This run uses the ASAP7 PDK with modified .lib files. The gates' delay, capacitance and power values were changed, so the results differ from those of the original ASAP7. The other PDK files (.lef, .gds, wire RC) are unchanged.

--- src/rtl/mano_pkg.sv ---
// Shared constants for the Mano basic computer datapath: address width,
// timing-signal indices and opcode-decode indices.
package mano_pkg;

    localparam int AW_DEFAULT = 12;

    localparam int T0_IDX = 0;
    localparam int T1_IDX = 1;
    localparam int T2_IDX = 2;
    localparam int T3_IDX = 3;
    localparam int T4_IDX = 4;
    localparam int T5_IDX = 5;
    localparam int T6_IDX = 6;
    localparam int T7_IDX = 7;

    localparam int OP_AND = 0;
    localparam int OP_ADD = 1;
    localparam int OP_LDA = 2;
    localparam int OP_STA = 3;
    localparam int OP_BUN = 4;
    localparam int OP_BSA = 5;
    localparam int OP_ISZ = 6;
    localparam int OP_REG = 7;
    // D7 decodes both register-reference and IO instructions.
    localparam int OP_RIO = OP_REG;

endpackage

--- src/rtl/mano_pc_ctrl.sv ---
// Raw PC micro-operation requests decoded from timing, opcode and interrupt state.
module mano_pc_ctrl
    import mano_pkg::*;
(
    input  logic [7:0] T,
    input  logic [7:0] D,
    input  logic       R,
    input  logic       skip,
    input  logic       run,
    output logic       ld_req,
    output logic       inc_req,
    output logic       clr_req,
    output logic       multi_req
);

    logic inc_raw;
    logic ld_raw;
    logic clr_raw;

    always_comb begin
        inc_raw = (~R & T[T1_IDX])
                | ( R & T[T2_IDX])
                | (D[OP_ISZ] & T[T6_IDX] & skip)
                | (D[OP_RIO] & T[T3_IDX] & skip);
        ld_raw  = (D[OP_BUN] & T[T4_IDX])
                | (D[OP_BSA] & T[T5_IDX]);
        clr_raw = R & T[T1_IDX];

        // A halted machine issues nothing, so it can neither move PC nor flag an error.
        inc_req   = run & inc_raw;
        ld_req    = run & ld_raw;
        clr_req   = run & clr_raw;
        multi_req = (inc_req & ld_req) | (inc_req & clr_req) | (ld_req & clr_req);
    end

endmodule

--- src/rtl/mano_pc_unit.sv ---
// Mano program counter: PC register, clr > ld > inc strobe priority and a
// sticky flag for cycles that requested more than one PC operation.
module mano_pc_unit
    import mano_pkg::*;
#(
    parameter int          AW        = AW_DEFAULT,
    parameter logic [AW-1:0] RESET_VEC = '0,
    parameter logic [AW-1:0] INT_VEC   = '0
) (
    input  logic          clk,
    input  logic          rst,
    input  logic          run,
    input  logic [7:0]    T,
    input  logic [7:0]    D,
    input  logic          I,
    input  logic          R,
    input  logic          skip,
    input  logic [AW-1:0] ar_in,
    output logic [AW-1:0] pc_out,
    output logic          ld,
    output logic          inc,
    output logic          clr,
    output logic          ctrl_err
);

    logic [AW-1:0] pc_q;
    logic [AW-1:0] pc_d;
    logic          err_q;
    logic          err_d;
    logic          ld_req;
    logic          inc_req;
    logic          clr_req;
    logic          multi_req;

    // skip arrives already qualified by I, so I plays no part in the PC equations.
    logic unused_i;
    assign unused_i = I;

    mano_pc_ctrl u_ctrl (
        .T         (T),
        .D         (D),
        .R         (R),
        .skip      (skip),
        .run       (run),
        .ld_req    (ld_req),
        .inc_req   (inc_req),
        .clr_req   (clr_req),
        .multi_req (multi_req)
    );

    always_comb begin
        clr   = clr_req;
        ld    = ld_req & ~clr_req;
        inc   = inc_req & ~clr_req & ~ld_req;
        pc_d  = pc_q;
        err_d = err_q | multi_req;
        if (clr) begin
            pc_d = INT_VEC;
        end else if (ld) begin
            pc_d = ar_in;
        end else if (inc) begin
            pc_d = pc_q + 1'b1;
        end
    end

    always_ff @(posedge clk) begin
        if (rst) begin
            pc_q  <= RESET_VEC;
            err_q <= 1'b0;
        end else begin
            pc_q  <= pc_d;
            err_q <= err_d;
        end
    end

    assign pc_out   = pc_q;
    assign ctrl_err = err_q;

endmodule

--- config.mk ---
export PLATFORM = asap7
export DESIGN_NAME = mano_pc_unit
export DESIGN_NICKNAME = d
export VERILOG_FILES = /design/src/rtl/mano_pkg.sv /design/src/rtl/mano_pc_ctrl.sv /design/src/rtl/mano_pc_unit.sv
export SDC_FILE = /design/constraint.sdc
export NUM_CORES = 1
export LEC_CHECK = 0
export BUFFER_PORTS_ARGS = -buffer_cell BUFx2_ASAP7_75t_R
export CORE_ASPECT_RATIO = 1.2
export CORE_UTILIZATION = 45
export CORNER = TC
export CTS_CLUSTER_DIAMETER = 15
export CTS_CLUSTER_SIZE = 12
export DETAILED_ROUTE_END_ITERATION = 6
export PLACE_DENSITY = 0.77
export SYNTH_ARGS = -nofsm -noshare
export SYNTH_HDL_FRONTEND = slang
export SYNTH_SLANG_ARGS = --single-unit
export TC_NLDM_LIB_FILES = /design/modified/asap7sc7p5t_AO_RVT_TT_nldm_211120.lib /design/modified/asap7sc7p5t_INVBUF_RVT_TT_nldm_220122.lib /design/modified/asap7sc7p5t_OA_RVT_TT_nldm_211120.lib /design/modified/asap7sc7p5t_SIMPLE_RVT_TT_nldm_211120.lib /design/modified/asap7sc7p5t_SEQ_RVT_TT_nldm_220123.lib
--- constraint.sdc ---
# times in ps, capacitances in fF
create_clock -name clk -period 730 [get_ports clk]
set_input_delay 73 -clock clk [delete_from_list [all_inputs] [get_ports clk]]
set_output_delay 73 -clock clk [all_outputs]
set_load 1 [all_outputs]
--- asap7_excerpts/config.mk ---
# From asap7/config.mk (excerpt)
# A value set with ?= is a default, which the design's own settings replace.
export DONT_USE_CELLS          = *x1p*_ASAP7* *xp*_ASAP7*
export DONT_USE_CELLS          += SDF* ICG*
export IO_PLACER_H             ?= M4
export IO_PLACER_V             ?= M5
export PLACE_DENSITY ?= 0.60
export MIN_ROUTING_LAYER       ?= M2
export MIN_CLK_ROUTING_LAYER   ?= M4
export MAX_ROUTING_LAYER       ?= M7
--- asap7_excerpts/tech.lef ---
# From asap7/lef/asap7_tech_1x_201209.lef (excerpt)
LAYER M1
  TYPE ROUTING ;
  DIRECTION VERTICAL ;
  PITCH 0.036 ;
  WIDTH 0.018 ;
END M1
LAYER M2
  TYPE ROUTING ;
  DIRECTION HORIZONTAL ;
  WIDTH 0.018 ;
  PITCH 0.045 0.036 ;
END M2
LAYER M3
  TYPE ROUTING ;
  DIRECTION VERTICAL ;
  PITCH 0.036 ;
  WIDTH 0.018 ;
END M3
LAYER M4
  TYPE ROUTING ;
  DIRECTION HORIZONTAL ;
  PITCH 0.048 ;
  WIDTH 0.024 ;
END M4
LAYER M5
  TYPE ROUTING ;
  DIRECTION VERTICAL ;
  PITCH 0.048 ;
  WIDTH 0.024 ;
END M5
LAYER M6
  TYPE ROUTING ;
  DIRECTION HORIZONTAL ;
  PITCH 0.064 ;
  WIDTH 0.032 ;
END M6
LAYER M7
  TYPE ROUTING ;
  DIRECTION VERTICAL ;
  PITCH 0.064 ;
  WIDTH 0.032 ;
  TYPE ROUTING ;
  DIRECTION VERTICAL ;
END M7
# From asap7/lef/asap7sc7p5t_28_R_1x_220121a.lef (excerpt)
SITE asap7sc7p5t
  CLASS CORE ;
  SIZE 0.054 BY 0.270 ;
END asap7sc7p5t
--- asap7_excerpts/setRC.tcl ---
# From asap7/setRC.tcl (excerpt)
# kohm/um and fF/um, for estimates until the routed wires are extracted.
set_layer_rc -layer M2 -resistance 4.62311E-02 -capacitance 1.84542E-01
set_layer_rc -layer M3 -resistance 3.63251E-02 -capacitance 1.53955E-01
set_layer_rc -layer M4 -resistance 2.03083E-02 -capacitance 1.89434E-01
set_layer_rc -layer M5 -resistance 1.93005E-02 -capacitance 1.71593E-01
set_layer_rc -layer M6 -resistance 1.18619E-02 -capacitance 1.76146E-01
set_layer_rc -layer M7 -resistance 1.25311E-02 -capacitance 1.47030E-01
set_wire_rc -signal -resistance 3.23151E-02 -capacitance 1.73323E-01
set_wire_rc -clock -resistance 5.13971E-02 -capacitance 1.44549E-01
--- asap7_excerpts/modified/cells.lib ---
/* modified .lib: these are not the original PDK's values */
/* Excerpt of the modified library that the flow read. Cells: for some kinds of gate, the type with
   the most instances after synthesis (run 1). Some cells of the worst setup path after synthesis
   (run 1) are included. Delay tables are given for some arcs of that path, cut to the rows and
   columns near its slews and loads. Where several tables fit an arc's edges, the slowest sets its
   delay; tables that set no delay on this path are left out. Further tables are examples, with
   their first few index points only. Units and nominal conditions, the same in each file, are given
   once. Everything else is left out. */
/* /design/modified/asap7sc7p5t_AO_RVT_TT_nldm_211120.lib (modified) */
library (asap7sc7p5t_AO_RVT_TT_nldm_211120) {
  delay_model : table_lookup;
  capacitive_load_unit (1,ff);
  leakage_power_unit : "1pW";
  time_unit : "1ps";
  voltage_unit : "1V";
  input_threshold_pct_fall : 50;
  input_threshold_pct_rise : 50;
  nom_voltage : 0.7;
  output_threshold_pct_fall : 50;
  output_threshold_pct_rise : 50;
  slew_lower_threshold_pct_fall : 10;
  slew_lower_threshold_pct_rise : 10;
  slew_upper_threshold_pct_fall : 90;
  slew_upper_threshold_pct_rise : 90;
  lu_table_template (delay_template_7x7_x1) {
    variable_1 : input_net_transition;
    variable_2 : total_output_net_capacitance;
  }
  power_lut_template (power_template_7x7_x1) {
    variable_1 : input_transition_time;
    variable_2 : total_output_net_capacitance;
  }
  cell (AO21x1_ASAP7_75t_R) {
    area : 0.08748;
    leakage_power () {
      value : 257.226;
    }
    pin (Y) {
      direction : output;
      function : "(A1 * A2) + (B)";
      internal_power () {
        related_pin : "B";
        when : "(!A1 * !A2)";
        rise_power (power_template_7x7_x1) {
          index_1 ("5, 10");
          index_2 ("0.72, 1.44, 2.88");
          values ( \
            "0.0970291, 0.100921, 0.104107", \
            "0.0930355, 0.0967075, 0.100011" \
          );
        }
      }
    }
    pin (A1) {
      direction : input;
      capacitance : 0.539344;
    }
    pin (A2) {
      direction : input;
      capacitance : 0.552919;
    }
    pin (B) {
      direction : input;
      capacitance : 0.553615;
    }
  }
  cell (AO22x1_ASAP7_75t_R) {
    area : 0.13122;
    pin (Y) {
      direction : output;
      function : "(A1 * A2) + (B1 * B2)";
      timing () {
        related_pin : "B1";
        timing_sense : positive_unate;
        timing_type : combinational;
        when : "(!A1 * A2 * B2)";
        cell_fall (delay_template_7x7_x1) {
          index_1 ("10, 20, 40");
          index_2 ("0.72, 1.44");
          values ( \
            "34.4946, 38.8623", \
            "38.8764, 43.2478", \
            "47.0168, 51.3976" \
          );
        }
      }
    }
    pin (A1) {
      direction : input;
      capacitance : 0.362087;
    }
    pin (A2) {
      direction : input;
      capacitance : 0.396319;
    }
    pin (B1) {
      direction : input;
      capacitance : 0.385024;
    }
    pin (B2) {
      direction : input;
      capacitance : 0.410739;
    }
  }
}
/* /design/modified/asap7sc7p5t_INVBUF_RVT_TT_nldm_220122.lib (modified) */
library (asap7sc7p5t_INVBUF_RVT_TT_nldm_211120) {
  lu_table_template (delay_template_7x7_x1) {
    variable_1 : input_net_transition;
    variable_2 : total_output_net_capacitance;
  }
  cell (BUFx2_ASAP7_75t_R) {
    area : 0.0729;
    leakage_power () {
      value : 339.701;
    }
    pin (Y) {
      direction : output;
      function : "A";
    }
    pin (A) {
      direction : input;
      capacitance : 0.496879;
    }
  }
  cell (BUFx6f_ASAP7_75t_R) {
    area : 0.1458;
    pin (Y) {
      direction : output;
      function : "A";
      timing () {
        related_pin : "A";
        timing_sense : positive_unate;
        timing_type : combinational;
        cell_fall (delay_template_7x7_x1) {
          index_1 ("5, 10, 20");
          index_2 ("2.88, 5.76");
          values ( \
            "18.0756, 20.6389", \
            "20.1618, 22.7273", \
            "24.2369, 26.7659" \
          );
        }
      }
    }
    pin (A) {
      direction : input;
      capacitance : 1.11867;
    }
  }
  cell (INVx1_ASAP7_75t_R) {
    area : 0.04374;
    leakage_power () {
      value : 73.1571;
    }
    pin (Y) {
      direction : output;
      function : "!A";
      timing () {
        related_pin : "A";
        timing_sense : negative_unate;
        timing_type : combinational;
        cell_rise (delay_template_7x7_x1) {
          index_1 ("5, 10, 20");
          index_2 ("0.72, 1.44, 2.88");
          values ( \
            "7.25251, 10.3333, 16.3543", \
            "9.13433, 12.1967, 18.1785", \
            "12.1729, 16.032, 22.2228" \
          );
        }
      }
    }
    pin (A) {
      direction : input;
      capacitance : 0.508341;
    }
  }
}
/* /design/modified/asap7sc7p5t_OA_RVT_TT_nldm_211120.lib (modified) */
library (asap7sc7p5t_OA_RVT_TT_nldm_211120) {
  lu_table_template (delay_template_7x7_x1) {
    variable_1 : input_net_transition;
    variable_2 : total_output_net_capacitance;
  }
  power_lut_template (power_template_7x7_x1) {
    variable_1 : input_transition_time;
    variable_2 : total_output_net_capacitance;
  }
  cell (OA211x2_ASAP7_75t_R) {
    area : 0.11664;
    pin (Y) {
      direction : output;
      function : "(A1 * B * C) + (A2 * B * C)";
      timing () {
        related_pin : "C";
        timing_sense : positive_unate;
        timing_type : combinational;
        when : "(A1 * A2 * B)";
        cell_fall (delay_template_7x7_x1) {
          index_1 ("5, 10, 20");
          index_2 ("1.44, 2.88, 5.76");
          values ( \
            "45.8872, 50.9153, 58.9195", \
            "47.9234, 52.9807, 60.9665", \
            "52.209, 57.2608, 65.2095" \
          );
        }
      }
    }
    pin (A1) {
      direction : input;
      capacitance : 0.468568;
    }
    pin (A2) {
      direction : input;
      capacitance : 0.496232;
    }
    pin (B) {
      direction : input;
      capacitance : 0.37806;
    }
    pin (C) {
      direction : input;
      capacitance : 0.388276;
    }
  }
  cell (OA21x2_ASAP7_75t_R) {
    area : 0.10206;
    leakage_power () {
      value : 492.567;
    }
    pin (Y) {
      direction : output;
      function : "(A1 * B) + (A2 * B)";
      internal_power () {
        related_pin : "B";
        when : "(!A1 * A2)";
        rise_power (power_template_7x7_x1) {
          index_1 ("5, 10");
          index_2 ("1.44, 2.88, 5.76");
          values ( \
            "0.151036, 0.158335, 0.16574", \
            "0.147816, 0.154895, 0.162489" \
          );
        }
      }
    }
    pin (A1) {
      direction : input;
      capacitance : 0.532497;
    }
    pin (A2) {
      direction : input;
      capacitance : 0.561495;
    }
    pin (B) {
      direction : input;
      capacitance : 0.549748;
    }
  }
}
/* /design/modified/asap7sc7p5t_SIMPLE_RVT_TT_nldm_211120.lib (modified) */
library (asap7sc7p5t_SIMPLE_RVT_TT_nldm_211120) {
  lu_table_template (delay_template_7x7_x1) {
    variable_1 : input_net_transition;
    variable_2 : total_output_net_capacitance;
  }
  cell (AND2x2_ASAP7_75t_R) {
    area : 0.08748;
    leakage_power () {
      value : 319.044;
    }
    pin (Y) {
      direction : output;
      function : "(A * B)";
      timing () {
        related_pin : "A";
        timing_sense : positive_unate;
        timing_type : combinational;
        cell_rise (delay_template_7x7_x1) {
          index_1 ("5, 10, 20");
          index_2 ("1.44, 2.88, 5.76");
          values ( \
            "31.787, 37.6485, 47.8323", \
            "33.7684, 39.6122, 49.8353", \
            "37.5448, 43.3786, 53.5755" \
          );
        }
      }
    }
    pin (A) {
      direction : input;
      capacitance : 0.512326;
    }
    pin (B) {
      direction : input;
      capacitance : 0.557901;
    }
  }
  cell (MAJx2_ASAP7_75t_R) {
    area : 0.13122;
    leakage_power () {
      value : 263.499;
    }
    pin (Y) {
      direction : output;
      function : "(A * B) + (A * C) + (B * C)";
      timing () {
        related_pin : "A";
        timing_sense : positive_unate;
        timing_type : combinational;
        cell_rise (delay_template_7x7_x1) {
          index_1 ("5, 10, 20");
          index_2 ("1.44, 2.88");
          values ( \
            "19.8439, 23.3652", \
            "21.1947, 24.709", \
            "24.1568, 27.6573" \
          );
        }
      }
    }
    pin (A) {
      direction : input;
      capacitance : 0.651404;
    }
    pin (B) {
      direction : input;
      capacitance : 1.2292;
    }
    pin (C) {
      direction : input;
      capacitance : 1.04532;
    }
  }
  cell (NAND2x1_ASAP7_75t_R) {
    area : 0.08748;
    leakage_power () {
      value : 139.59;
    }
    pin (Y) {
      direction : output;
      function : "(!A) + (!B)";
      timing () {
        related_pin : "A";
        timing_sense : negative_unate;
        timing_type : combinational;
        cell_rise (delay_template_7x7_x1) {
          index_1 ("5, 10");
          index_2 ("0.72, 1.44, 2.88");
          values ( \
            "12.245, 15.7427, 22.5649", \
            "14.2691, 17.8817, 24.6811" \
          );
        }
      }
    }
    pin (A) {
      direction : input;
      capacitance : 0.881263;
    }
    pin (B) {
      direction : input;
      capacitance : 0.881395;
    }
  }
  cell (NOR2x1_ASAP7_75t_R) {
    area : 0.08748;
    leakage_power () {
      value : 107.502;
    }
    pin (Y) {
      direction : output;
      function : "(!A * !B)";
      timing () {
        related_pin : "A";
        timing_sense : negative_unate;
        timing_type : combinational;
        cell_rise (delay_template_7x7_x1) {
          index_1 ("5, 10");
          index_2 ("0.72, 1.44");
          values ( \
            "14.3391, 18.6737", \
            "16.6621, 21.031" \
          );
        }
      }
    }
    pin (A) {
      direction : input;
      capacitance : 1.06144;
    }
    pin (B) {
      direction : input;
      capacitance : 1.07821;
    }
  }
  cell (OR4x1_ASAP7_75t_R) {
    area : 0.10206;
    leakage_power () {
      value : 127.911;
    }
    pin (Y) {
      direction : output;
      function : "(A) + (B) + (C) + (D)";
      timing () {
        related_pin : "D";
        timing_sense : positive_unate;
        timing_type : combinational;
        cell_fall (delay_template_7x7_x1) {
          index_1 ("20, 40, 80");
          index_2 ("0.72, 1.44, 2.88");
          values ( \
            "36.7806, 40.5741, 46.7095", \
            "39.9539, 43.7364, 49.8407", \
            "44.5081, 48.4088, 54.7552" \
          );
        }
      }
    }
    pin (A) {
      direction : input;
      capacitance : 0.572328;
    }
    pin (B) {
      direction : input;
      capacitance : 0.529781;
    }
    pin (C) {
      direction : input;
      capacitance : 0.525866;
    }
    pin (D) {
      direction : input;
      capacitance : 0.544543;
    }
  }
  cell (OR5x1_ASAP7_75t_R) {
    area : 0.11664;
    pin (Y) {
      direction : output;
      function : "(A) + (B) + (C) + (D) + (E)";
      timing () {
        related_pin : "A";
        timing_sense : positive_unate;
        timing_type : combinational;
        cell_fall (delay_template_7x7_x1) {
          index_1 ("20, 40, 80");
          index_2 ("0.72, 1.44, 2.88");
          values ( \
            "36.8896, 41.1147, 47.8664", \
            "41.91, 45.9771, 52.7064", \
            "50.2923, 54.6098, 61.4817" \
          );
        }
      }
    }
    pin (A) {
      direction : input;
      capacitance : 0.495995;
    }
    pin (B) {
      direction : input;
      capacitance : 0.45088;
    }
    pin (C) {
      direction : input;
      capacitance : 0.449286;
    }
    pin (D) {
      direction : input;
      capacitance : 0.449891;
    }
    pin (E) {
      direction : input;
      capacitance : 0.485706;
    }
  }
  cell (XNOR2x2_ASAP7_75t_R) {
    area : 0.16038;
    leakage_power () {
      value : 584.246;
    }
    pin (Y) {
      direction : output;
      function : "(A * B) + (!A * !B)";
      timing () {
        related_pin : "A";
        timing_sense : positive_unate;
        timing_type : combinational;
        when : "B";
        cell_rise (delay_template_7x7_x1) {
          index_1 ("5, 10, 20");
          index_2 ("1.44, 2.88");
          values ( \
            "22.1207, 25.8538", \
            "23.287, 27.0197", \
            "25.5579, 29.2783" \
          );
        }
      }
    }
    pin (A) {
      direction : input;
      capacitance : 0.797577;
    }
    pin (B) {
      direction : input;
      capacitance : 0.771085;
    }
  }
}
/* /design/modified/asap7sc7p5t_SEQ_RVT_TT_nldm_220123.lib (modified) */
library (asap7sc7p5t_SEQ_RVT_TT_nldm_220123) {
  lu_table_template (delay_template_7x7) {
    variable_1 : input_net_transition;
    variable_2 : total_output_net_capacitance;
  }
  power_lut_template (passive_power_template_7x1) {
    variable_1 : input_transition_time;
  }
  cell (DFFHQNx1_ASAP7_75t_R) {
    area : 0.2916;
    leakage_power () {
      value : 459.474;
    }
    pin (QN) {
      direction : output;
      function : "IQN";
      timing () {
        related_pin : "CLK";
        timing_sense : non_unate;
        timing_type : rising_edge;
        cell_fall (delay_template_7x7) {
          index_1 ("5, 10");
          index_2 ("2.88, 5.76");
          values ( \
            "103.154, 124.9", \
            "106.195, 127.942" \
          );
        }
      }
    }
    pin (CLK) {
      direction : input;
      capacitance : 0.569683;
      internal_power () {
        when : "(!D * !QN)";
        fall_power (passive_power_template_7x1) {
          index_1 ("5, 10");
          values ( \
            "0.361517, 0.359355" \
          );
        }
      }
    }
    pin (D) {
      direction : input;
      capacitance : 0.670586;
    }
    ff (IQN,IQNN) {
      clocked_on : "CLK";
      next_state : "!D";
    }
  }
}
(results with the modified .lib)
Word-level counts from Yosys, hierarchy flattened
Cells that the tools add are included.
{ "word_totals": {"regBits": 13, "inputBits": 34, "word_cells": 35} }
{ "classes": {"add_sub_neg": 1, "mux": 2, "bitwise": 28, "reduce_logical": 2} }
{ "ops": {"columns": ["operator", "n"], "rows": [
  ["$mux W12", 2],
  ["$and A1 B1 Y1", 18],
  ["$add A12 B1 Y12 const B", 1],
  ["$or A1 B1 Y1", 7],
  ["$not A1 Y1", 3],
  ["$reduce_bool A2 Y1", 1],
  ["$reduce_or A2 Y1", 1]
]} }

Longest topological paths before layout
Gate-level depths: netlist (run 1).
{ "logic_depth": {"ltp_word": 10, "depth_mapped": 7, "mapped_depth_nobuf": 6} }

Cells and area by module
From an unflattened synthesis (run 1), not the netlist that was laid out.
{ "hier_totals": {"hier_cells": 119, "area_unflattened_um2": 13.895} }
{ "by_module_without_submodules": {"columns": ["mod", "n_inst", "cells_per_inst", "area_per_inst_um2"], "rows": [
  ["mano_pc_unit", 1, 107, 12.524],
  ["mano_pc_ctrl", 1, 12, 1.371]
]} }

Worst setup path after synthesis (run 1)
Ideal clock, no wire load.
{ "synth_timing": {"path_type": "reg-to-reg", "from": "register pc_q[0] (netlist: pc_out[0])", "to": "register pc_q[8] (netlist: pc_out[8])", "setup_ps": 9.0, "t_arrival_ps": 343.8, "slack_ps": 377.3, "path_stages_with_launch": 7, "path_buffers": 1, "cell_sequence": "DFFHQNx1 -> OR5x1 -> OR4x1 -> OR4x1 -> AO22x1 -> OA211x2 -> BUFx6f"} }
{ "synth_via": {"elab_chain_len": 3} }
{ "synth_rtl": {"columns": ["element", "line", "rtl"], "rows": [
  ["start: declaration", "mano_pc_unit.sv:26", "logic [AW-1:0] pc_q;"],
  ["start signal: assignment", "mano_pc_unit.sv:71", "pc_q <= pc_d;"],
  ["$add A12 B1 Y12", "mano_pc_unit.sv:62", "pc_d = pc_q + 1'b1;"],
  ["$mux W12", "mano_pc_unit.sv:61", "end else if (inc) begin"],
  ["$mux W12", "mano_pc_unit.sv:59", "end else if (ld) begin"]
]} }
No other way between the ends. The select of a mux whose other input is x is not followed.
A chain may end at the register's enable or synchronous reset.

Worst setup path after layout (run 1)
{ "layout_timing": {"from": "input port R", "to": "output port ld"} }
{ "layout_via": {"elab_chain_len": 4} }
{ "layout_rtl": {"columns": ["element", "line", "rtl"], "rows": [
  ["start: declaration", "mano_pc_unit.sv:16", "input logic R,"],
  ["$and A1 B1 Y1", "mano_pc_ctrl.sv:27", "clr_raw = R & T[T1_IDX];"],
  ["$and A1 B1 Y1", "mano_pc_ctrl.sv:32", "clr_req = run & clr_raw;"],
  ["$not A1 Y1", "mano_pc_unit.sv:53", "ld = ld_req & ~clr_req;"],
  ["$and A1 B1 Y1", "mano_pc_unit.sv:53", null],
  ["end: declaration", "mano_pc_unit.sv:20", "output logic ld,"]
]} }
No other way between the ends.

Use of the excerpt's cells after synthesis (run 1)
{ "synth_cells_by_type": {"columns": ["lib_cell", "n", "area_um2"], "rows": [
  ["INVx1", 17, 0.744],
  ["DFFHQNx1", 13, 3.791],
  ["AO21x1", 11, 0.962],
  ["OA21x2", 8, 0.816],
  ["OR4x1", 8, 0.816],
  ["AND2x2", 7, 0.612],
  ["NAND2x1", 6, 0.525],
  ["BUFx2", 4, 0.292],
  ["AO22x1", 3, 0.394],
  ["OA211x2", 2, 0.233],
  ["OR5x1", 2, 0.233],
  ["NOR2x1", 2, 0.175],
  ["XNOR2x2", 1, 0.160],
  ["BUFx6f", 1, 0.146],
  ["MAJx2", 1, 0.131],
  ["types not in the excerpt (16)", 37, 4.010],
  ["all cells", 123, 14.041]
]} }

Cell delays on the worst setup path before layout (run 1)
Ideal clock, no wire load.
{ "synth_launch": {"path_type": "reg-to-reg", "launch_clk_at_ps": 0.0} }
{ "synth_path_arcs": {"columns": ["lib_cell", "arc", "edges", "input_transition_ps", "fanout", "load_fF", "arc_delay_ps", "t_out_ps"], "rows": [
  ["DFFHQNx1", "CLK -> QN", "rise -> fall", 0.0, 7, 3.69, 106.2, 106.2],
  ["OR5x1", "A -> Y", "fall -> fall", 70.1, 4, 2.16, 55.9, 162.1],
  ["OR4x1", "D -> Y", "fall -> fall", 25.5, 3, 2.00, 43.8, 206.0],
  ["OR4x1", "D -> Y", "fall -> fall", 22.1, 1, 0.38, 35.3, 241.3],
  ["AO22x1", "B1 -> Y", "fall -> fall", 12.0, 1, 0.38, 33.3, 274.6],
  ["OA211x2", "C -> Y", "fall -> fall", 12.1, 1, 1.12, 47.7, 322.3],
  ["BUFx6f", "A -> Y", "fall -> fall", 18.0, 1, 0.67, 21.5, 343.8]
]} }
{ "synth_path_end": {"t_arrival_ps": 343.8, "required_ps": 721.0, "slack_ps": 377.3} }

(results with the modified .lib)
==> flow_summary.toml, run 1 <==
[status]
status = "complete, no violations"

[grt]
top_usage_layer = "M3"
grt.total_usage_pct = 7.13
grt_max_degree = 18
grt_first_pass_wirelength_um = 540
grt_overflow = 0
use_m2_pct = 14.0
grt_pass1_vias = 1304
use_m3_pct = 14.5
grt_use_m4_pct = 2.77

[pwr]
clockPowerShare_pct = 29.4
power_frac_comb_pct = 31.9
p_sw_share_pct = 40.8
switching_power_w = 0.0000158
powerDensity_mw_per_mm2 = 2130
ir_drop_mv = 1.05
power.internal_w = 0.0000229
seqPwrFrac_pct = 38.7
p_leak_nw = 33.2

[clock_tree]
cts_tree = "done"
clock_sinks = 13
root_buffer = "BUFx2"
htreeDepth = 1
postCtsHoldBufs = 0
postCtsSetupBuffers = 0
clk_latency_ps = 49
numCtsBuffers = 3
cts.path.max_buffers = 2
cts.repair.resized = 0
path_clk_slew_ps = 32

[logic_synthesis]
netlist.area_leader.share_pct = 27.0
yosys.area.top_type = "DFFHQNx1"
syn-cell-area_um2 = 14.0
syn-num-nets = 157
yosys_warnings = 1
syn_area_per_cell_um2 = 0.114
synth.distinct_cells = 31
ys_seq_area_share_pct = 27.0
syn_inst = 123
ys_ff_latch = 13
synthTopCellsByArea = "DFFHQNx1 (27%), AO21x1 (6.9%), OA21x2 (5.8%), OR4x1 (5.8%), INVx1 (5.3%)"

[route]
wl_per_cell_um = 1.56
wl_m2_um = 119
num_vias = 1276
drt_iter0_markers = 26
drt_pass1_iterations = 4
ant_nets = 0
drc_errors = 0
route.m4.wl_um = 30
wl_um = 322
dr_wl_m3_um = 153
vias_per_cell = 6.16

[placement]
dpl_cell_area_um2 = 17.9
dp_hpwl_um = 260
numPortBuffers = 42
gp_congestion = 0.492

[layout]
antenna-diode-count = 0
area_growth_pct = 29.4
nets = 198
final_common_cell = "BUFx2"
fillers = 185
stdcell_area_um2 = 18.2
final_cell_mix = "BUFx2 (45), INVx1 (17), DFFHQNx1 (13), AO21x1 (11)"
final_layout_size_suffix_gt1_share_pct = 44.2

[worst_setup_path]
cp-start-kind = "input port"
path_class = "input port to output pin"
crit_fanout = 17
critPathTopFamily = "buffers and inverters"
worstPathRequired_ps = 657
cp_slowest_stage_delay_ps = 61
critPathMostFrequentCell = "BUFx2"
worstPathBufferInverterCount = 3
crit_path_cell_trace = "BUFx2 > AND2x2 > OR3x1 > INVx2 > BUFx2"
crit_slowest_cell = "OR3x1"
cp_data_arrival_time_ps = 297
end_kind = "output pin"

[timing]
hold_viol = 0
setup_tns_ps = 0
setup_viol = 0
maxClockFrequency_ghz = 2.70
fin_crit_sh_pct = 50.7
worstMarginPinSlew_ps = 125
relSlewSlack_pct = 60.8
fin_crit_ps = 370
clock_skew_ps = 3.37
rsz0062_at_grt = "no"
drv_slew = 0

[die]
die_h_um = 8.12
dieArea_um2 = 57.6
design.core.area_um2 = 29.8
initial_core_util_pct = 47.1
die_x_um = 7.10
rows = 22
io_pins = 50

[job]
drv_cap = 0

[min_path]
hold_path.class = "input port to flip-flop"
-- routing by layer --
metal  vias up  part of all wire, %
M4          21                  9.3
M6           0                    0
M2         659                   37
M1         525                    -
M5           0                  5.9
M3          71                   48
M7           -                    0
-- power by group through the flow --
stage / registers (W) / clock network (W) / logic (W)
finish: 0.0000150 / 0.0000114 / 0.0000123
global route: 0.0000150 / 0.0000121 / 0.0000130
CTS: 0.0000150 / 0.0000114 / 0.0000124
detailed placement: 0.0000155 / 0 / 0.0000123
global placement: 0.0000155 / 0 / 0.0000122
floorplan: 0.0000154 / 0 / 0.00000873
-- kinds of logic (layout without fill, tap and decap cells) --
kind of cell             after synthesis  after routing  share of synthesized area, %
AND/OR/NAND/NOR                       46             46                          30.8
AO/OA/AOI/OAI                         38             38                          30.6
buffers and inverters                 24             64                          9.45
flip-flops                            13             13                          27.0
adder cells (fa/ha/maj)                1              1                         0.935
XOR/XNOR                               1              1                          1.14
-- worst min-delay path, cell delays in order --
cell    delay [ps]
BUFx2           18
INVx1            8
OA21x2          19
-- area by class of cell --
class | instances | area (µm²) | share of cell area (%)
Clock buffer | 4 | 0.306 | 1.69
Inverter | 18 | 0.802 | 4.41
Multi-Input combinational cell | 86 | 8.92 | 49.1
Sequential cell | 13 | 3.79 | 20.9
Tap cell | 44 | 1.28 | 7.06
Timing Repair Buffer | 42 | 3.06 | 16.9
-- flip-flops by register name, summed over array words and instances (netlist names) --
name      flops
ctrl_err      1
pc_out       12
-- cell usage after synthesis --
| library cell | n |
|---|---|
| AO221x1 | 1 |
| XNOR2x2 | 1 |
| NOR2x1 | 2 |
| MAJx2 | 1 |
| OAI21x1 | 2 |
| INVx1 | 17 |
| BUFx6f | 1 |
| OR2x2 | 3 |
| AND2x2 | 7 |
| AO21x1 | 11 |
| BUFx3 | 1 |
| OA211x2 | 2 |
| AND4x1 | 2 |
| OR3x1 | 7 |
| BUFx2 | 4 |
| OR3x2 | 1 |
| AND2x4 | 1 |
| INVx2 | 1 |
| OR5x1 | 2 |
| AOI22x1 | 1 |
| OR4x1 | 8 |
| DFFHQNx1 | 13 |
| AO33x2 | 1 |
| AO22x1 | 3 |
| AND5x1 | 1 |
| OA21x2 | 8 |
| AND3x1 | 6 |
| AOI221x1 | 2 |
| AO32x1 | 2 |
| AOI21x1 | 5 |
| NAND2x1 | 6 |
-- through the flow --
step / utilization [%] / hold slack, ps / instances / power [W] / setup slack [ps]
final: 60.9 / 37.3 / 207 / 0.0000387 / 360
after global routing: 60.9 / 36.8 / 207 / 0.0000401 / 350
after CTS: 60.9 / 37.3 / 207 / 0.0000387 / 362
after detailed placement: 59.9 / 102 / 203 / 0.0000279 / 332
after global placement: 59.9 / 103 / 203 / 0.0000277 / 332
after floorplan: - / 78.2 / 123 / 0.0000241 / 377
-- path summary, 6_finish.rpt --
kind	from	slack [ps]	to	cells past startpoint
worst max-delay path	R	360	ld	5
worst min-delay path	rst	37	ctrl_err$_SDFF_PP0_	3
worst max register to register	pc_out[0]$_SDFFE_PP0P_	373	pc_out[8]$_SDFFE_PP0P_	5
worst min register to register	ctrl_err$_SDFF_PP0_	101	ctrl_err$_SDFF_PP0_	2
Note: power is estimated with default switching activity, not from simulation.
==> run 2, diff against run 1 <==
--- a/config.mk
+++ b/config.mk
@@ -5,6 +5,7 @@
 export SDC_FILE = /design/constraint.sdc
 export NUM_CORES = 1
 export LEC_CHECK = 0
+export ABC_AREA = 1
 export BUFFER_PORTS_ARGS = -buffer_cell BUFx2_ASAP7_75t_R
 export CORE_ASPECT_RATIO = 1.2
 export CORE_UTILIZATION = 45
@@ -12,7 +13,7 @@
 export CTS_CLUSTER_DIAMETER = 15
 export CTS_CLUSTER_SIZE = 12
 export DETAILED_ROUTE_END_ITERATION = 6
-export PLACE_DENSITY = 0.77
+export PLACE_DENSITY = 0.76
 export SYNTH_ARGS = -nofsm -noshare
 export SYNTH_HDL_FRONTEND = slang
 export SYNTH_SLANG_ARGS = --single-unit
==> constraint.sdc (replaced) <==
# times in ps, capacitances in fF
create_clock -name clk -period 307 [get_ports clk]
set_input_delay 30.7 -clock clk [delete_from_list [all_inputs] [get_ports clk]]
set_output_delay 30.7 -clock clk [all_outputs]
set_load 1 [all_outputs]
(results with the modified .lib)
==> run 2 against run 1 <==
  * The run now ends with negative setup slack unresolved
  * Global-route usage decreased by 0.62 points
  * Synthesized cell count grew 36%
  * Total power increased to 2.7 times the previous value
  * Non-clock buffer count up 20
  * Final cell count up 34%
  * Setup slack got worse by 360 ps
  * Critical endpoint is now pc_out[8]$_SDFFE_PP0P_
  * Largest cell class unchanged
==> flow_summary.toml, run 2 <==
[clock_tree]
cts_tree = "done"
clk_latency_ps = 49
path_clk_slew_ps = 30
numCtsBuffers = 3
root_buffer = "BUFx2"
clock_sinks = 13
cts.path.max_buffers = 2
htreeDepth = 1

[timing]
drv_slew = 0
holdWs_ps = 9.80
fin_crit_ps = 309
setup_viol = 1
rsz0062_at_grt = "yes"
hold_viol = 0
clock_skew_ps = 3.55
setup_tns_ps = -1.60
worst_slack_ps = -1.60
worstMarginPinSlew_ps = 123
fin_crit_sh_pct = 101
relSlewSlack_pct = 61.6
maxClockFrequency_ghz = 3.24

[worst_setup_path]
cp-start-kind = "flip-flop"
path_class = "flip-flop to flip-flop"
cp_data_arrival_time_ps = 335
critPathLaunch = "pc_out[2]$_SDFFE_PP0P_"
end_kind = "flip-flop"
crit_fanout = 3
worstPathRequired_ps = 334
r2r_start = "pc_out[2]$_SDFFE_PP0P_"

[layout]
area_growth_pct = 31.5
antenna-diode-count = 0
final_cell_mix = "BUFx2 (46), NAND2x1 (45), INVx1 (32), OAI21x1 (19), BUFx3 (19)"
fillers = 252
nets = 263
final_layout_size_suffix_gt1_share_pct = 36.8
final_util_pct = 61.5
largest_reg_flops = 12
final_common_cell = "BUFx2"
stdcell_area_um2 = 24.0

[grt]
grt_pass1_vias = 1444
grt.total_usage_pct = 6.51
grt_first_pass_wirelength_um = 577
grt_max_degree = 21
grt_overflow = 0

[logic_synthesis]
synthTopCellsByArea = "NAND2x1 (22%), DFFHQNx1 (21%), OAI21x1 (12%), AOI21x1 (12%), INVx1 (7.9%)"
ys_ff_latch = 13
async_flop_share_pct = 0
ys_seq_area_share_pct = 20.8
syn-num-nets = 201
yosys-top-cells-count = "NAND2x1 (45), INVx1 (33), OAI21x1 (19)"
netlist.area_leader.share_pct = 21.6
synth.distinct_cells = 20
yosys.area.top_type = "NAND2x1"
syn_area_per_cell_um2 = 0.109
yosys_warnings = 1
yosysMostFrequentCell = "NAND2x1"
synth_flop_cell = "DFFHQNx1"
syn_inst = 167
syn-cell-area_um2 = 18.2

[die]
dieArea_um2 = 70.1
io_pins = 50
design.core.area_um2 = 39.0
die_h_um = 8.97
die_x_um = 7.81
rows = 25
initial_core_util_pct = 46.7

[route]
ant_nets = 0
wl_per_cell_um = 1.18
vias_per_cell = 5.07
drt_pass1_iterations = 2
drt_iter0_markers = 19
wl_um = 327
drc_errors = 0
num_vias = 1410

[placement]
dp_hpwl_um = 287
dpl_cell_area_um2 = 23.5
numPortBuffers = 42
gp_congestion = 0.511

[pwr]
ir_drop_mv = 2.57
powerDensity_mw_per_mm2 = 4380
power_w = 0.000105
p_leak_nw = 47.6

[min_path]
hold_start = "ar_in[11]"
hold_path.class = "input port to flip-flop"

[status]
status = "finished with violations"
violations = "negative setup slack"

[job]
drv_cap = 0
-- run 2: routing by layer --
layer / GRT usage, % / share of wire, % / vias up / wire length, µm
M3: 13.6 / 49 / 58 / 159
M7: 0 / 0 / - / 0
M5: 2.84 / 5.2 / 0 / 17
M1: - / - / 631 / -
M4: 2.62 / 10 / 18 / 33
M2: 12.5 / 36 / 703 / 117
M6: 0 / 0 / 0 / 0
-- run 2: worst paths after layout --
| kind | depth (start not counted) | slack [ps] | to |
|---|---|---|---|
| max reg2reg | 8 | -2 | pc_out[8]$_SDFFE_PP0P_ |
| max | 8 | -2 | pc_out[8]$_SDFFE_PP0P_ |
| min reg2reg | 3 | 116 | pc_out[11]$_SDFFE_PP0P_ |
| min | 5 | 10 | pc_out[11]$_SDFFE_PP0P_ |
-- run 2: logic make-up (layout without fill, tap and decap cells) --
kind of cell | count (synthesis) | after routing | share of synthesized area [%]
flops | 13 | 13 | 20.8
compound gates | 39 | 39 | 24.6
buf+inv | 42 | 103 | 14.6
simple gates | 66 | 66 | 33.8
xor+xnor | 7 | 7 | 6.16
-- run 2: power breakdown --
group | internal (W) | switching (W) | leakage, nW
Sequential | 0.0000337 | 0.00000123 | 5.76
Clock | 0.00000837 | 0.0000180 | 0.764
Combinational | 0.0000155 | 0.0000282 | 41.1
-- run 2: through the flow --
step | std cells | setup WS [ps]
floorplan | 167 | -6.49
CTS | 277 | -2.65
finish | 278 | -1.60
detailed placement | 272 | -5.66
global placement | 272 | -0.0142
global route | 278 | -15.5
-- run 2: layout make-up --
type	count	area, µm²	area share, %
timing repair buffer	62	4.86	20.3
multi-input combinational	112	11.8	49.2
tap	50	1.46	6.08
inverter	37	1.76	7.36
clock buffer	4	0.306	1.28
sequential	13	3.79	15.8
-- run 2: what timing repair did --
action,in CTS,in global routing
hold endpoints to repair,1,0
setup buffers,0,1
setup endpoints to repair,2,3
pin swaps,0,4
gates resized for setup,1,0
hold buffers,1,0
-- run 2: worst max-delay path, stage by stage (launching register included) --
cell,delay (ps)
DFFHQNx1,104
INVx1,20
NAND2x1,28
NOR2x1,33
NAND3x1,32
NAND2x1,19
OAI21x1,19
NAND2x1,14
AOI21x1,17
==> run 3, diff against run 2 <==
--- a/config.mk
+++ b/config.mk
@@ -13,7 +13,7 @@
 export CTS_CLUSTER_DIAMETER = 15
 export CTS_CLUSTER_SIZE = 12
 export DETAILED_ROUTE_END_ITERATION = 6
-export PLACE_DENSITY = 0.76
+export PLACE_DENSITY_LB_ADDON = 0.1
 export SYNTH_ARGS = -nofsm -noshare
 export SYNTH_HDL_FRONTEND = slang
 export SYNTH_SLANG_ARGS = --single-unit
==> constraint.sdc (replaced) <==
# times in ps, capacitances in fF
create_clock -name clk -period 307 [get_ports clk]
set_input_delay 30.7 -clock clk [delete_from_list [all_inputs] [get_ports clk]]
set_output_delay 30.7 -clock clk [all_outputs]
set_load 5 [all_outputs]
(results with the modified .lib)
==> run 3 against run 2 <==
  * The run now ends clean
  * Critical path depth is the same
  * Total power grew 7.2%
  * Combinational power grew 14%
  * Clock skew grew 0.29 ps
  * Via count grew 4.5%
  * First-iteration DRC count shrank 79%
  * Final cell count grew 0.72%
  * Register-to-register slack gained 7 ps
  * Flip-flop and latch count is the same
  * Non-clock buffer count grew 2
  * Core utilization grew 0.79 points
  * Die area is the same
  * Largest cell class unchanged
==> flow_summary.toml, run 3 (synthesis results as in run 2) <==
[die]
initial_core_util_pct = 46.7
design.core.area_um2 = 39.0
io_pins = 50
die_h_um = 8.97
dieArea_um2 = 70.1
die_x_um = 7.81
rows = 25

[worst_setup_path]
ff2ff_setup_slack_ps = 5
critPathMostFrequentCell = "NAND2x1"
reg2reg_to = "pc_out[8]$_SDFFE_PP0P_"
cp_slowest_stage_delay_ps = 107
crit_fanout = 3
cp_data_arrival_time_ps = 330
end_kind = "flip-flop"
worstPathBufferInverterCount = 1
worstRegToRegCells = 8
critPathTopFamily = "simple AND/OR/NAND/NOR gates"
r2r_start = "pc_out[2]$_SDFFE_PP0P_"
worstPathRequired_ps = 335
crit_path_cell_trace = "INVx2 > NAND2x2 > NOR2x1 > NAND3x1 > NAND2x1 > OAI21x1 > NAND2x1 > AOI21x1"
crit_slowest_cell = "DFFHQNx1"
path_class = "flip-flop to flip-flop"
cp-start-kind = "flip-flop"

[route]
ant_nets = 0
wl_m2_um = 123
vias_per_cell = 5.26
drc_errors = 0
route.m4.wl_um = 35
drt_iter0_markers = 4
dr_wl_m3_um = 185
wl_per_cell_um = 1.31
num_vias = 1473
wl_um = 366
drt_pass1_iterations = 2

[layout]
nets = 265
final_layout_size_suffix_gt1_share_pct = 40.4
fillers = 236
instances_no_fill = 280
multi_input_area_um2 = 11.9
largest_reg_flops = 12
area_growth_pct = 33.2
antenna-diode-count = 0
register_area_um2 = 3.79
final_common_cell = "BUFx2"
final_cell_mix = "BUFx2 (46), NAND2x1 (43), INVx1 (27), BUFx3 (22), OAI21x1 (19)"
final_util_pct = 62.2

[grt]
grt_first_pass_wirelength_um = 612
grt_pass1_vias = 1508
grt_max_degree = 21
grt_overflow = 0
grt.total_usage_pct = 6.88

[pwr]
ir_drop_mv = 2.18
powerDensity_mw_per_mm2 = 4640
p_leak_nw = 48.0

[status]
status = "complete, no violations"

[timing]
drv_slew = 0
fin_crit_ps = 302
clock_skew_ps = 3.84
setup_tns_ps = 0
fin_crit_sh_pct = 98.3
maxClockFrequency_ghz = 3.31
relSlewSlack_pct = 77.0
setup_viol = 0
rsz0062_at_grt = "yes"
worstMarginPinSlew_ps = 73.7
hold_viol = 0

[clock_tree]
root_buffer = "BUFx2"
clk_latency_ps = 50
cts.path.max_buffers = 2
path_clk_slew_ps = 33
clock_sinks = 13
numCtsBuffers = 3
cts_tree = "done"
htreeDepth = 1

[placement]
numPortBuffers = 42
dp.cells = 272
dp_hpwl_um = 313
gp_congestion = 0.501

[job]
drv_cap = 0

[min_path]
min_to = "pc_out[11]$_SDFFE_PP0P_"
hold_depth = 5
hold_start = "ar_in[11]"
hold_path.class = "input port to flip-flop"
run 3: cell count changes in the layout (fill, tap and decap cells not counted):
cell,delta
BUFx3,+3
BUFx6f,-1
INVx1,-5
INVx2,+5
NAND2x1,-2
NAND2x2,+2
run 3: area by class of cell:
| cell class | instances | share of cell area [%] |
|---|---|---|
| timing repair buffer | 64 | 20.5 |
| tap | 50 | 6.01 |
| inverter | 37 | 7.57 |
| multi-input combinational | 112 | 49.1 |
| clock buffer | 4 | 1.26 |
| sequential | 13 | 15.6 |
run 3: metrics by stage:
stage          setup slack [ps]  cell area, µm²  hold WS (ps)  power (W)
3_3_place_gp               3.06            23.6          62.6  0.0000860
5_1_grt                   -2.98            24.3          12.3   0.000117
6_report                   5.10            24.3          8.89   0.000113
3_5_place_dp               3.30            23.6          62.1  0.0000866
2_1_floorplan             -16.3            18.4          41.0  0.0000749
4_1_cts                    2.93            24.0          9.68   0.000114
run 3: what timing repair did:
item / 4_1_cts / 5_1_grt
resized for setup: 1 / 0
pin swaps: 0 / 1
endpoints found under the hold margin: 1 / 0
setup buffers: 0 / 3
hold buffers: 1 / 0
setup endpoints to repair: 1 / 2
run 3: worst reg2reg max path: stages (launching register included):
cell and delay (ps):
DFFHQNx1 107, INVx2 17, NAND2x2 21, NOR2x1 30, NAND3x1 34, NAND2x1 18, OAI21x1 20, NAND2x1 14
AOI21x1 18
run 3: how the worst max path moves through the flow:
stage	start	to	slack, ps	cells after the start
finish	pc_out[2]$_SDFFE_PP0P_	pc_out[8]$_SDFFE_PP0P_	5	8
global placement	pc_out[4]$_SDFFE_PP0P_	pc_out[11]$_SDFFE_PP0P_	3	7
detailed placement	pc_out[4]$_SDFFE_PP0P_	pc_out[11]$_SDFFE_PP0P_	3	7
floorplan	pc_out[4]$_SDFFE_PP0P_	pc_out[11]$_SDFFE_PP0P_	-16	7
global route	pc_out[4]$_SDFFE_PP0P_	pc_out[11]$_SDFFE_PP0P_	-3	7
CTS	pc_out[4]$_SDFFE_PP0P_	pc_out[11]$_SDFFE_PP0P_	3	7
run 3: metal layers:
layer | GRT usage [%] | part of all wire (%) | vias to the layer above
M1 | - | - | 635
M2 | 12.8 | 34 | 747
M3 | 14.3 | 51 | 68
M4 | 3.23 | 9.6 | 23
M5 | 3.21 | 5.7 | 0
M6 | 0 | 0 | 0
M7 | 0 | 0 | -
run 3: power by group:
| group | switching (W) | internal [W] |
|---|---|---|
| Sequential | 0.00000139 | 0.0000337 |
| Clock | 0.0000191 | 0.00000838 |
| Combinational | 0.0000338 | 0.0000162 |
